==> config.mk <==
export PLATFORM = asap7
export DESIGN_NAME = mem_arbiter_flat
export DESIGN_NICKNAME = d
export VERILOG_FILES = /design/src/rtl/mem_arbiter_if.sv /design/src/rtl/mem_arbiter.sv /design/src/flat_wrapper.sv
export SDC_FILE = /design/constraint.sdc
export NUM_CORES = 1
export LEC_CHECK = 0
export BUFFER_PORTS_ARGS = -buffer_cell BUFx2_ASAP7_75t_R
export CELL_PAD_IN_SITES_DETAIL_PLACEMENT = 0
export CELL_PAD_IN_SITES_GLOBAL_PLACEMENT = 2
export CORE_AREA = 2 2 12 9.2
export CORNER = BC
export CTS_BUF_LIST = BUFx4_ASAP7_75t_R
export DETAILED_ROUTE_END_ITERATION = 16
export DIE_AREA = 0 0 14 11.2
export PLACE_DENSITY_LB_ADDON = 0.1
export SLEW_MARGIN = 25
export SYNTH_ARGS = -nofsm -noshare
export SYNTH_HDL_FRONTEND = slang
export SYNTH_SLANG_ARGS = --single-unit
==> constraint.sdc <==
# times in ps, capacitances in fF
create_clock -name clk -period 270 [get_ports clk]
set_clock_uncertainty 20 [all_clocks]
set_input_delay 13.5 -clock clk [delete_from_list [all_inputs] [get_ports clk]]
set_output_delay 13.5 -clock clk [all_outputs]
set_load 2 [all_outputs]
==> src/rtl/mem_arbiter_if.sv <==
// Bus between the two memory requesters, the arbiter and the single-port main memory.
// The arbiter uses the slave modport; requesters and the memory model use master.
interface mem_arbiter_if #(
    parameter int ADDR_WIDTH = 12,
    parameter int DATA_WIDTH = 12
);
    logic                  req_0, req_1;
    logic                  we_0, we_1;
    logic                  lock_0, lock_1;
    logic [ADDR_WIDTH-1:0] addr_0, addr_1;
    logic [DATA_WIDTH-1:0] wdata_0, wdata_1;
    logic                  gnt_0, gnt_1;
    logic                  rvalid_0, rvalid_1;
    logic [DATA_WIDTH-1:0] rdata;
    logic [ADDR_WIDTH-1:0] mem_addr;
    logic                  mem_write_enable;
    logic [DATA_WIDTH-1:0] mem_data_in;
    logic [DATA_WIDTH-1:0] mem_data_out;
    logic                  busy;

    modport slave (
        input  req_0, req_1, we_0, we_1, lock_0, lock_1,
        input  addr_0, addr_1, wdata_0, wdata_1, mem_data_out,
        output gnt_0, gnt_1, rvalid_0, rvalid_1, rdata,
        output mem_addr, mem_write_enable, mem_data_in, busy
    );

    modport master (
        output req_0, req_1, we_0, we_1, lock_0, lock_1,
        output addr_0, addr_1, wdata_0, wdata_1, mem_data_out,
        input  gnt_0, gnt_1, rvalid_0, rvalid_1, rdata,
        input  mem_addr, mem_write_enable, mem_data_in, busy
    );
endinterface

==> src/rtl/mem_arbiter.sv <==
// Two-port round-robin arbiter for the single-port main memory, with a bounded
// burst lock so the current owner can finish a multi-word transfer.
module mem_arbiter #(
    parameter int ADDR_WIDTH = 12,
    parameter int DATA_WIDTH = 12,
    parameter int MAX_HOLD   = 4
) (
    input  logic         clk,
    input  logic         reset,
    mem_arbiter_if.slave bus
);
    localparam logic [3:0] HOLD_LIMIT = 4'(MAX_HOLD);

    logic       last_winner_q, last_winner_d;
    logic [3:0] hold_cnt_q, hold_cnt_d;
    logic       owner_locked_q, owner_locked_d;
    logic [1:0] rvalid_q, rvalid_d;

    logic gnt0, gnt1, lock_active;
    logic [ADDR_WIDTH-1:0] mem_addr_c;
    logic [DATA_WIDTH-1:0] mem_data_in_c;
    logic                  mem_we_c;

    function automatic logic [3:0] sat_inc(input logic [3:0] v);
        return (v == 4'hF) ? v : v + 4'd1;
    endfunction

    always_ff @(posedge clk) begin
        if (reset) begin
            last_winner_q  <= 1'b1;
            hold_cnt_q     <= 4'd0;
            owner_locked_q <= 1'b0;
            rvalid_q       <= 2'b00;
        end else begin
            last_winner_q  <= last_winner_d;
            hold_cnt_q     <= hold_cnt_d;
            owner_locked_q <= owner_locked_d;
            rvalid_q       <= rvalid_d;
        end
    end

    // Grant decision: a sole requester always wins; under contention the lock keeps the
    // previous winner only while its hold count is below the limit.
    always_comb begin
        gnt0        = 1'b0;
        gnt1        = 1'b0;
        lock_active = owner_locked_q && (hold_cnt_q < HOLD_LIMIT);
        if (!reset) begin
            if (bus.req_0 && bus.req_1) begin
                gnt1 = lock_active ? last_winner_q : ~last_winner_q;
                gnt0 = ~gnt1;
            end else begin
                gnt0 = bus.req_0;
                gnt1 = bus.req_1;
            end
        end
    end

    always_comb begin
        last_winner_d  = last_winner_q;
        hold_cnt_d     = 4'd0;
        owner_locked_d = 1'b0;
        rvalid_d       = {gnt1 & ~bus.we_1, gnt0 & ~bus.we_0};
        if (gnt0 || gnt1) begin
            last_winner_d  = gnt1;
            owner_locked_d = gnt1 ? bus.lock_1 : bus.lock_0;
            hold_cnt_d     = (gnt1 == last_winner_q) ? sat_inc(hold_cnt_q) : 4'd1;
        end
    end

    always_comb begin
        mem_addr_c    = '0;
        mem_data_in_c = '0;
        mem_we_c      = 1'b0;
        if (gnt0) begin
            mem_addr_c    = bus.addr_0;
            mem_data_in_c = bus.wdata_0;
            mem_we_c      = bus.we_0;
        end else if (gnt1) begin
            mem_addr_c    = bus.addr_1;
            mem_data_in_c = bus.wdata_1;
            mem_we_c      = bus.we_1;
        end
    end

    assign bus.gnt_0            = gnt0;
    assign bus.gnt_1            = gnt1;
    assign bus.busy             = gnt0 | gnt1;
    assign bus.mem_addr         = mem_addr_c;
    assign bus.mem_data_in      = mem_data_in_c;
    assign bus.mem_write_enable = mem_we_c;
    assign bus.rdata            = bus.mem_data_out;
    // A read in flight when reset rises is dropped, so its pulse is masked as well.
    assign bus.rvalid_0         = rvalid_q[0] & ~reset;
    assign bus.rvalid_1         = rvalid_q[1] & ~reset;
endmodule
==> src/flat_wrapper.sv <==
// flat-port wrapper written by rule: the top's interface ports become plain ports
module mem_arbiter_flat 
#(
    parameter int ADDR_WIDTH = 12,
    parameter int DATA_WIDTH = 12,
    parameter int MAX_HOLD   = 4
)
  (clk, reset, bus_req_0, bus_req_1, bus_we_0, bus_we_1, bus_lock_0, bus_lock_1, bus_addr_0, bus_addr_1, bus_wdata_0, bus_wdata_1, bus_mem_data_out, bus_gnt_0, bus_gnt_1, bus_rvalid_0, bus_rvalid_1, bus_rdata, bus_mem_addr, bus_mem_write_enable, bus_mem_data_in, bus_busy);
  mem_arbiter_if #(.ADDR_WIDTH(ADDR_WIDTH), .DATA_WIDTH(DATA_WIDTH)) bus_i ();
  input  logic clk;
  input  logic reset;
  input wire logic [$bits(bus_i.req_0)-1:0] bus_req_0;
  input wire logic [$bits(bus_i.req_1)-1:0] bus_req_1;
  input wire logic [$bits(bus_i.we_0)-1:0] bus_we_0;
  input wire logic [$bits(bus_i.we_1)-1:0] bus_we_1;
  input wire logic [$bits(bus_i.lock_0)-1:0] bus_lock_0;
  input wire logic [$bits(bus_i.lock_1)-1:0] bus_lock_1;
  input wire logic [$bits(bus_i.addr_0)-1:0] bus_addr_0;
  input wire logic [$bits(bus_i.addr_1)-1:0] bus_addr_1;
  input wire logic [$bits(bus_i.wdata_0)-1:0] bus_wdata_0;
  input wire logic [$bits(bus_i.wdata_1)-1:0] bus_wdata_1;
  input wire logic [$bits(bus_i.mem_data_out)-1:0] bus_mem_data_out;
  output wire logic [$bits(bus_i.gnt_0)-1:0] bus_gnt_0;
  output wire logic [$bits(bus_i.gnt_1)-1:0] bus_gnt_1;
  output wire logic [$bits(bus_i.rvalid_0)-1:0] bus_rvalid_0;
  output wire logic [$bits(bus_i.rvalid_1)-1:0] bus_rvalid_1;
  output wire logic [$bits(bus_i.rdata)-1:0] bus_rdata;
  output wire logic [$bits(bus_i.mem_addr)-1:0] bus_mem_addr;
  output wire logic [$bits(bus_i.mem_write_enable)-1:0] bus_mem_write_enable;
  output wire logic [$bits(bus_i.mem_data_in)-1:0] bus_mem_data_in;
  output wire logic [$bits(bus_i.busy)-1:0] bus_busy;
  assign bus_i.req_0 = bus_req_0;
  assign bus_i.req_1 = bus_req_1;
  assign bus_i.we_0 = bus_we_0;
  assign bus_i.we_1 = bus_we_1;
  assign bus_i.lock_0 = bus_lock_0;
  assign bus_i.lock_1 = bus_lock_1;
  assign bus_i.addr_0 = bus_addr_0;
  assign bus_i.addr_1 = bus_addr_1;
  assign bus_i.wdata_0 = bus_wdata_0;
  assign bus_i.wdata_1 = bus_wdata_1;
  assign bus_i.mem_data_out = bus_mem_data_out;
  assign bus_gnt_0 = bus_i.gnt_0;
  assign bus_gnt_1 = bus_i.gnt_1;
  assign bus_rvalid_0 = bus_i.rvalid_0;
  assign bus_rvalid_1 = bus_i.rvalid_1;
  assign bus_rdata = bus_i.rdata;
  assign bus_mem_addr = bus_i.mem_addr;
  assign bus_mem_write_enable = bus_i.mem_write_enable;
  assign bus_mem_data_in = bus_i.mem_data_in;
  assign bus_busy = bus_i.busy;
  mem_arbiter #(.ADDR_WIDTH(ADDR_WIDTH), .DATA_WIDTH(DATA_WIDTH), .MAX_HOLD(MAX_HOLD)) u_core (.clk(clk), .reset(reset), .bus(bus_i));
endmodule
==> results.ini, run 1 <==
[min_path]
hp-class=input pin to flop
hold_path_depth=4

[detailed_routing]
drc=0
wl_m2_um=192
vias_per_cell=6.645
ant_nets=0
drt_iter0_drc=61
dr.pass1.iters=4
m4_length_um=61
wl_m3_um=239
vias=1628
drt-wirelength-per-cell_um=2.388
wl_um=585
highest_layer=M5

[place]
dp_cells=228
gp_congestion=0.5560
place_ws_ps=44.06
placed_area_um2=19.17
place.port_buffers=85
dp_hpwl_um=481.9

[sta]
holdWs_ps=4.649
tightest_slew_ps=66.65
rsz0062_at_grt=no
relSlewSlack=0.7917
fmax_mhz=3823
totalNegativeSetupSlack_ps=0
timing.final.ws_setup_ps=8.431
final_hold_viol_count=0
finalCritPeriodShare=0.9688
drv_slew=0
period_minus_slack_ps=261.6
setup_viol=0

[setup_path]
crit_chain=INVx2 -> OR4x1 -> AO21x1 -> BUFx3 -> AO33x2 -> BUFx2
critPathMaxFanout=28
setup.worst_path.end_class=output port
path_class=flop to output port
cp.depth=6
regToRegSetupSlack_ps=50
r2r_cells=8
cp_slowest_cell=DFFHQNx2
critPathLaunchType=flop
path_buf_inv=3
crit_family=compound AO/OA/AOI/OAI gates
cp.required_ps=237
crit_arrival_ps=228
slowest_delay_ps=51

[cells_and_area]
antenna_cells=0
final_cell_area_um2=20.54
final_cell_mix=BUFx2 (99), AO33x2 (24), AND3x1 (8)
final_common_cell=BUFx2
stdcell_count=245
area_growth_pct=52.66
fill_cells=382
drive_above_1_share=0.7720
nets=263

[pwr]
p_comb_frac=0.489
seqPwrFrac=0.277
power_density_mw_per_mm2=8889
p_clk_frac=0.234
power_switching_mw=0.05892
switching_share=0.3227
p_int_mw=0.1237
vdd_drop_max_v=0.001427
p_leak_nw=11.91

[die]
die_w_um=14
rows=26
die-area_um2=156.8
die_h_um=11.20
start_util=0.1929
core-area_um2=69.75
pin_count=110

[synthesis]
synthAdderAreaFrac=0
synthXorXnorAreaFrac=0
synth_seq_area_share=0.1733
synth_cells=114
yosys_warnings=1
yosysUniqueCellTypes=25
synth-seq-cells=8
netlist_area_um2=13.46
yosys.area_share.simple=0.2221
syn_area_per_cell_um2=0.1180
synth-compound-area-share=0.4128
synth_nets=182
synth_comb_area_leader=compound AO/OA/AOI/OAI gates

[clock_network]
path_clk_slew_ps=10
postCtsSetupBuffers=0
cts_tree=built
clock-root-buffer=BUFx4
cts.sinks=8
numCtsBuffers=3
h-tree-depth=1
clock_path_buffers=2
clkLatencyLatePin_ps=34

[global_routing]
grt_pass1_vias=1541
grt_usage=0.04255
grt-ovfl-total=0
grt_max_degree=29
grt_pass1_wl_um=846

[run_status]
status=complete, no violations

[job]
maxCapViolCount=0

-- flip-flops by register name, summed over array words and instances, names as in the netlist --
name and count:
u_core.owner_locked_q 1, u_core.rvalid_q 2, u_core.hold_cnt_q 4, u_core.last_winner_q 1
-- layer usage --
layer / vias up / GRT usage
M1: 608 / -
M2: 811 / 0.07836
M3: 124 / 0.07683
M4: 85 / 0.01637
M5: 0 / 0.03941
M6: 0 / 0
M7: - / 0
-- worst reg2reg max path: stages (launching register included) --
cell      delay (ps)
DFFHQNx2          51
INVx2             11
OR4x1             28
AO21x1            17
BUFx3             26
AND3x1            21
BUFx2             13
OA21x2            16
BUFx2             13
-- synthesized netlist by cell type --
master / instances / area (µm²)
AO221x1: 1 / 0.1458
AO21x1: 3 / 0.2624
AOI21x1: 1 / 0.1166
OR3x1: 5 / 0.4374
BUFx2: 17 / 1.239
BUFx6f: 4 / 0.5832
AND3x1: 8 / 0.6998
AND2x2: 5 / 0.4374
OA21x2: 6 / 0.6124
OR4x1: 3 / 0.3062
OA22x2: 1 / 0.1458
NAND2x1: 3 / 0.2624
INVx1: 7 / 0.3062
OR2x6: 1 / 0.1750
INVx3: 1 / 0.07290
AO31x2: 1 / 0.2333
INVx2: 2 / 0.1166
BUFx3: 3 / 0.2624
AO33x2: 24 / 3.499
NOR2x1: 4 / 0.3499
OA211x2: 2 / 0.2333
DFFHQNx1: 8 / 2.333
NOR3x1: 2 / 0.3208
AO22x1: 1 / 0.1312
AOI211x1: 1 / 0.1750
-- per-stage QoR --
stage | utilization | power, mW
after floorplan | - | 0.1131
after global placement | 0.2749 | 0.1373
after detailed placement | 0.2749 | 0.1373
after CTS | 0.2939 | 0.1835
after global routing | 0.2945 | 0.1892
final | 0.2945 | 0.1826
-- logic make-up (layout without fill, tap and decap cells) --
| logic type | Yosys count | after routing |
|---|---|---|
| AO/OA/AOI/OAI | 41 | 41 |
| buffers and inverters | 34 | 113 |
| AND/OR/NAND/NOR | 31 | 31 |
| flip-flops | 8 | 8 |
-- final timing paths --
check / from / end
hold reg to reg: u_core.hold_cnt_q[3] / u_core.hold_cnt_q[3]
hold / removal: reset / u_core.hold_cnt_q[2]
setup reg to reg: u_core.hold_cnt_q[3] / u_core.owner_locked_q
setup / recovery: u_core.hold_cnt_q[3] / bus_mem_addr[5]
-- layout make-up --
type                            instances  area (µm²)  area share
Timing Repair Buffer                  100       7.305      0.3556
Clock buffer                            3      0.3062     0.01490
Sequential cell                         8       2.377      0.1157
Multi-Input combinational cell         72       8.544      0.4159
Inverter                               10      0.4957     0.02413
Tap cell                               52       1.516     0.07381
-- power by group through the flow --
| stage | registers (mW) | clock network [mW] | logic [mW] |
|---|---|---|---|
| after floorplan | 0.0504 | 0 | 0.0627 |
| after global placement | 0.0516 | 0 | 0.0857 |
| after detailed placement | 0.0517 | 0 | 0.0857 |
| after CTS | 0.0505 | 0.0428 | 0.0902 |
| after global routing | 0.0508 | 0.0448 | 0.0935 |
| final | 0.0506 | 0.0427 | 0.0893 |
-- timing repair --
item                       4_1_cts  5_1_grt
hold endpoints to repair         6        0
gates resized for setup          0        3
hold buffers                    14        0
setup endpoints to repair        0       23
(Power assumes the default switching activity.)
==> inputs of run 2 (changes only) <==
==> constraint.sdc (replaced) <==
# times in ps, capacitances in fF
create_clock -name clk -period 270 [get_ports clk]
set_clock_uncertainty 20 [all_clocks]
set_input_delay 27 -clock clk [delete_from_list [all_inputs] [get_ports clk]]
set_output_delay 27 -clock clk [all_outputs]
set_load 2 [all_outputs]
==> run 2 against run 1 <==
Worst hold slack better by 1.2 ps; register-to-register slack improved by 37 ps; power down 1.2%; global-route usage about the same; critical path type unchanged.
==> results.ini, run 2 (synthesis results as in run 1) <==
[place]
dp_cells=228  ; unchanged
gp_congestion=0.5640  ; +1.4%
place.port_buffers=85  ; unchanged
dp_hpwl_um=478.7  ; -0.66%

[cells_and_area]
top_register=u_core.hold_cnt_q
antenna_cells=0  ; unchanged
fill_cells=349  ; -8.6%
nets=257  ; -2.3%
final_cell_mix=BUFx2 (90), AO33x2 (24), AND3x1 (8)
stdcell_count=239  ; -2.4%
area_growth_pct=49.95
drive_above_1_share=0.7647  ; -0.007315
top_regs=u_core.hold_cnt_q (4), u_core.rvalid_q (2)
final_common_cell=BUFx2
largest_reg_flops=4  ; unchanged

[global_routing]
grt_pass1_wl_um=852  ; +0.71%
grt_max_degree=29  ; unchanged
grt_usage=0.04286  ; +0.0003102
grtUsagem2=0.07947  ; +0.001110
grt_use_m4=0.01612  ; -0.0002519
grt_pass1_vias=1518  ; -1.5%
use_m3=0.08114  ; +0.004312
grt-ovfl-total=0  ; unchanged
grt_most_used_layer=M3

[clock_network]
numCtsBuffers=3  ; unchanged
cts_tree=built
clock-root-buffer=BUFx4
clkLatencyLatePin_ps=34  ; about the same
clock_path_buffers=2  ; unchanged
path_clk_slew_ps=10  ; about the same
cts.sinks=8  ; unchanged
h-tree-depth=1  ; unchanged

[setup_path]
crit_arrival_ps=214  ; -14 ps
critPathLaunchType=flop
path_class=flop to output port
critPathMaxFanout=28  ; unchanged
cp.required_ps=223  ; -13 ps
setup.worst_path.end_class=output port

[sta]
relSlewSlack=0.7797  ; -0.01206
totalNegativeSetupSlack_ps=0  ; unchanged
tightest_slew_ps=70.51  ; +3.858 ps
rsz0062_at_grt=no
fmax_mhz=3835  ; +0.31%
finalCritPeriodShare=0.9657  ; -0.003029
drv_slew=0  ; unchanged
period_minus_slack_ps=260.8  ; -0.8177 ps
setup_viol=0  ; unchanged
final_hold_viol_count=0  ; unchanged

[die]
start_util=0.1929  ; unchanged
die_w_um=14  ; unchanged
core-area_um2=69.75  ; unchanged
pin_count=110  ; unchanged
die-area_um2=156.8  ; unchanged
rows=26  ; unchanged
die_h_um=11.20  ; unchanged

[detailed_routing]
drt_iter0_drc=63  ; +3.3%
drt-wirelength-per-cell_um=2.460  ; +3.0%
vias_per_cell=6.795  ; +2.3%
wl_um=588  ; +0.51%
vias=1624  ; -0.25%
ant_nets=0  ; unchanged
drc=0  ; unchanged
dr.pass1.iters=4  ; unchanged

[job]
maxCapViolCount=0  ; unchanged

[pwr]
vdd_drop_max_v=0.001608  ; +13%
p_leak_nw=11.88  ; -0.24%
power_density_mw_per_mm2=8942  ; +0.60%

[run_status]
status=complete, no violations

[min_path]
hp-class=input pin to flop

==> run 2: changes by cell type in the layout (fill, tap and decap cells not counted) <==
cell    previous run  this run
BUFx2             99        90
BUFx4f             0         1
BUFx3              1         3
==> run 2: path summary, 6_finish.rpt <==
| kind | slack [ps] | startpoint | cells past startpoint | to |
|---|---|---|---|---|
| worst min-delay path | 6 | bus_req_1 | 3 | u_core.hold_cnt_q[2] |
| worst max register to register | 87 | u_core.hold_cnt_q[2] | 6 | u_core.owner_locked_q |
| worst min register to register | 29 | u_core.hold_cnt_q[1] | 1 | u_core.hold_cnt_q[1] |
| worst max-delay path | 9 | u_core.last_winner_q | 5 | bus_mem_data_in[11] |
==> run 2: report_power, final <==
group	switching (mW)	internal [mW]	total (mW)
Sequential	0.00248	0.0475	0.0500
Clock	0.0160	0.0265	0.0425
Combinational	0.0397	0.0483	0.0880
==> run 2: per-stage QoR <==
stage                     hold slack (ps)    util  worst slack [ps]  area [µm²]  power, mW
after floorplan                     10.10       -             56.80       13.46     0.1131
after global placement              23.74  0.2749             32.16       19.17     0.1374
after detailed placement            23.59  0.2749             31.21       19.17     0.1374
after CTS                           5.717  0.2855             2.498       19.92     0.1812
after global routing                6.733  0.2893             2.647       20.18     0.1871
final                               5.818  0.2893             9.248       20.18     0.1804
==> run 2: cell type report <==
cell class                 count  area [µm²]  share of cell area
inverter                      10      0.4957             0.02457
multi-input combinational     72       8.544              0.4234
clock buffer                   3      0.3062             0.01517
sequential                     8       2.377              0.1178
timing repair buffer          94       6.940              0.3439
tap                           52       1.516             0.07514
==> run 2: what timing repair did <==
action / 4_1_cts / 5_1_grt
setup buffers: 0 / 3
resized for setup: 4 / 0
setup endpoints to repair: 25 / 25
hold endpoints to repair: 3 / 0
hold buffers: 5 / 0
==> run 2: per-layer routing <==
metal  vias up  wire, µm
M1         596         -
M7           -         0
M5           0        90
M4          87        60
M6           0         0
M2         813       194
M3         128       242
==> run 2: critical path, stage by stage, from the launching register on <==
cell      delay, ps
DFFHQNx2         48
OR4x1            33
AO21x1           18
BUFx4f           23
AO33x2           35
BUFx2            16
==> inputs of run 3 (changes only) <==
--- a/config.mk
+++ b/config.mk
@@ -5,15 +5,16 @@
 export SDC_FILE = /design/constraint.sdc
 export NUM_CORES = 1
 export LEC_CHECK = 0
+export ABC_AREA = 1
 export BUFFER_PORTS_ARGS = -buffer_cell BUFx2_ASAP7_75t_R
 export CELL_PAD_IN_SITES_DETAIL_PLACEMENT = 0
 export CELL_PAD_IN_SITES_GLOBAL_PLACEMENT = 2
-export CORE_AREA = 2 2 12 9.2
+export CORE_AREA = 2 2 11.8 9.1
 export CORNER = BC
 export CTS_BUF_LIST = BUFx4_ASAP7_75t_R
 export DETAILED_ROUTE_END_ITERATION = 16
-export DIE_AREA = 0 0 14 11.2
-export PLACE_DENSITY_LB_ADDON = 0.1
+export DIE_AREA = 0 0 13.8 11.1
+export PLACE_DENSITY = 0.95
 export SLEW_MARGIN = 25
 export SYNTH_ARGS = -nofsm -noshare
 export SYNTH_HDL_FRONTEND = slang
==> run 3 against run 2 <==
Core utilization rose by 1.0 points; sequential cell count did not move; critical path depth rose by 1; via count fell by 21%; wire length fell by 23%; clock power fell by 2%; worst hold slack got worse by 5.1 ps; synthesized cell count fell by 7.9%; maximum frequency rose by 0.76%; design area fell by 2.6%; largest cell class unchanged; largest power group unchanged.
==> results.ini, run 3 <==
[cells_and_area]
multi_input_area_um2=7.873  ; -7.8%
drive_above_1_share=0.6310  ; -0.1337
fill_cells=328  ; -6.0%
top_register=u_core.hold_cnt_q
fin_util=0.2996  ; +0.01026
antenna_cells=0  ; unchanged
stdcell_count=237  ; -0.84%
seqCellArea_um2=2.333  ; -1.8%
area_growth_pct=60.10
top_regs=u_core.hold_cnt_q (4), u_core.rvalid_q (2)
largest_reg_flops=4  ; unchanged
final_common_cell=BUFx2
nets=257  ; unchanged
final_cell_mix=BUFx2 (92), AO22x1 (17), NOR2x1 (13)

[pwr]
power_density_mw_per_mm2=9156  ; +2.4%
vdd_drop_max_v=0.001761  ; +9.5%
p_leak_nw=10.56  ; -11%

[min_path]
hp-class=input pin to flop

[setup_path]
slowest_delay_ps=46  ; -2 ps
cp.required_ps=223  ; about the same
crit_arrival_ps=212  ; -2 ps
critPathMaxFanout=14  ; -50%
path_class=flop to output port
setup.worst_path.end_class=output port
cp_slowest_cell=DFFHQNx1
critPathLaunchType=flop
crit_chain=NAND3x1 -> NAND2x2 -> AOI21x1 -> NOR2x2 -> AO22x1 -> BUFx2

[sta]
drv_slew=0  ; unchanged
totalNegativeSetupSlack_ps=0  ; unchanged
relSlewSlack=0.8709  ; +0.09122
finalCritPeriodShare=0.9585  ; -0.007242
holdWs_ps=0.7077  ; -5.110 ps
rsz0062_at_grt=no
setup_viol=0  ; unchanged
tightest_slew_ps=41.31  ; -29.19 ps
period_minus_slack_ps=258.8  ; -1.955 ps
fmax_mhz=3864  ; +0.76%
final_hold_viol_count=0  ; unchanged
timing.final.ws_setup_ps=11.20  ; +1.955 ps

[detailed_routing]
wl_um=452  ; -23%
drt-wirelength-per-cell_um=1.907  ; -22%
vias=1278  ; -21%
drt_iter0_drc=10  ; -84%
vias_per_cell=5.392  ; -21%
ant_nets=0  ; unchanged
dr.pass1.iters=2  ; -2
drc=0  ; unchanged

[die]
die_w_um=13.80  ; -1.4%
core-area_um2=65.61  ; -5.9%
rows=25  ; -3.8%
die-area_um2=153.2  ; -2.3%
pin_count=110  ; unchanged
start_util=0.1871  ; -0.005824
die_h_um=11.10  ; -0.89%

[clock_network]
clock-root-buffer=BUFx4
cts.sinks=8  ; unchanged
clock_path_buffers=2  ; unchanged
h-tree-depth=1  ; unchanged
cts_tree=built
path_clk_slew_ps=10  ; about the same
clkLatencyLatePin_ps=35  ; about the same
numCtsBuffers=3  ; unchanged

[global_routing]
grt_pass1_vias=1321  ; -13%
grt_usage=0.03366  ; -0.009199
grt_max_degree=29  ; unchanged
grt_pass1_wl_um=645  ; -24%
grt-ovfl-total=0  ; unchanged

[synthesis]
syn_area_per_cell_um2=0.1169  ; -0.96%
synth_cells=105  ; -7.9%
synth-seq-cells=8  ; unchanged
yosysUniqueCellTypes=21  ; -16%
synth_nets=173  ; -4.9%
yosysMostFrequentCell=AO22x1
yosys_warnings=1  ; unchanged
synth_top_area_cell=DFFHQNx1
async_flop_share=0  ; unchanged
synthFlopType=DFFHQNx1
synth_seq_area_share=0.1900  ; +0.01668
synth.area.top_cells=DFFHQNx1 (19%), AO22x1 (18%), NOR2x1 (9.3%), AO22x2 (8.3%), BUFx2 (7.7%)
netlist.area_leader.share=0.1900  ; -0.07000
netlist_area_um2=12.28  ; -8.8%
synth_commonest_cells=AO22x1 (17), BUFx2 (13), NOR2x1 (13)

[run_status]
status=complete, no violations

[place]
place_ws_ps=37.73  ; +6.525 ps
gp_congestion=0.5643  ; about the same
place.port_buffers=85  ; unchanged
dp_hpwl_um=401.1  ; -16%
dp_cells=224  ; -1.8%

[job]
maxCapViolCount=0  ; unchanged

-- run 3: cell types whose count changed after synthesis, sizes merged, moves of 3 or more --
cell and change:
NAND2 +4, OAI21 +6, OR4 -3, AOI21 +5, AO33 -24, NOR2 +10, BUF -6, OR3 -5
AND3 -7, OA21 -4, AO22 +23
-- run 3: stage by stage --
step	power (mW)	cell area, µm²
floorplan	0.1073	12.28
global placement	0.1354	18.49
detailed placement	0.1357	18.49
CTS	0.1793	19.32
global route	0.1869	19.65
finish	0.1799	19.65
-- run 3: power breakdown --
part	switching, mW	total (mW)	internal (mW)
clock network	0.0154	0.0418	0.0264
registers	0.00202	0.0503	0.0483
logic	0.0428	0.0879	0.0451
-- run 3: logic make-up after synthesis --
group	Yosys count	share of synthesized area
AOI/OAI and AO/OA	39	0.4026
and+or+nand+nor	28	0.2268
DFF	8	0.1900
buffers and inverters	30	0.1805
-- run 3: timing repair --
action	CTS	global route
hold buffers	7	0
cloned	0	1
gates resized for setup	1	2
endpoints found under the hold margin	4	0
setup endpoints to repair	1	24
pin swaps	0	1
setup buffers	0	2
-- run 3: critical path, delay by kind of cell (launching register included) --
| family | cells | cell delay, ps |
|---|---|---|
| flip-flops | 1 | 46 |
| AO/OA/AOI/OAI | 2 | 49 |
| buffers and inverters | 1 | 16 |
| AND/OR/NAND/NOR | 3 | 63 |
-- run 3: final cells by class --
class | instances | share of cell area
multi-input combinational | 68 | 0.4006
tap | 50 | 0.07418
inverter | 12 | 0.03190
sequential | 8 | 0.1187
timing repair buffer | 96 | 0.3591
clock buffer | 3 | 0.01558
-- run 3: layer usage --
| layer | GRT usage | up-vias | wire (µm) |
|---|---|---|---|
| M1 | - | 517 | - |
| M2 | 0.04452 | 569 | 120 |
| M3 | 0.05204 | 115 | 153 |
| M4 | 0.04203 | 71 | 102 |
| M5 | 0.03247 | 6 | 75 |
| M6 | 0.001198 | 0 | 0 |
| M7 | 0 | - | 0 |
-- run 3: final timing paths --
path	start	endpoint	slack (ps)	depth (start not counted)
max	u_core.hold_cnt_q[3]	bus_mem_data_in[2]	11	6
min	bus_lock_1	u_core.owner_locked_q	0.7	4
max reg2reg	u_core.hold_cnt_q[3]	u_core.owner_locked_q	59	8
min reg2reg	u_core.hold_cnt_q[0]	u_core.hold_cnt_q[0]	26	2
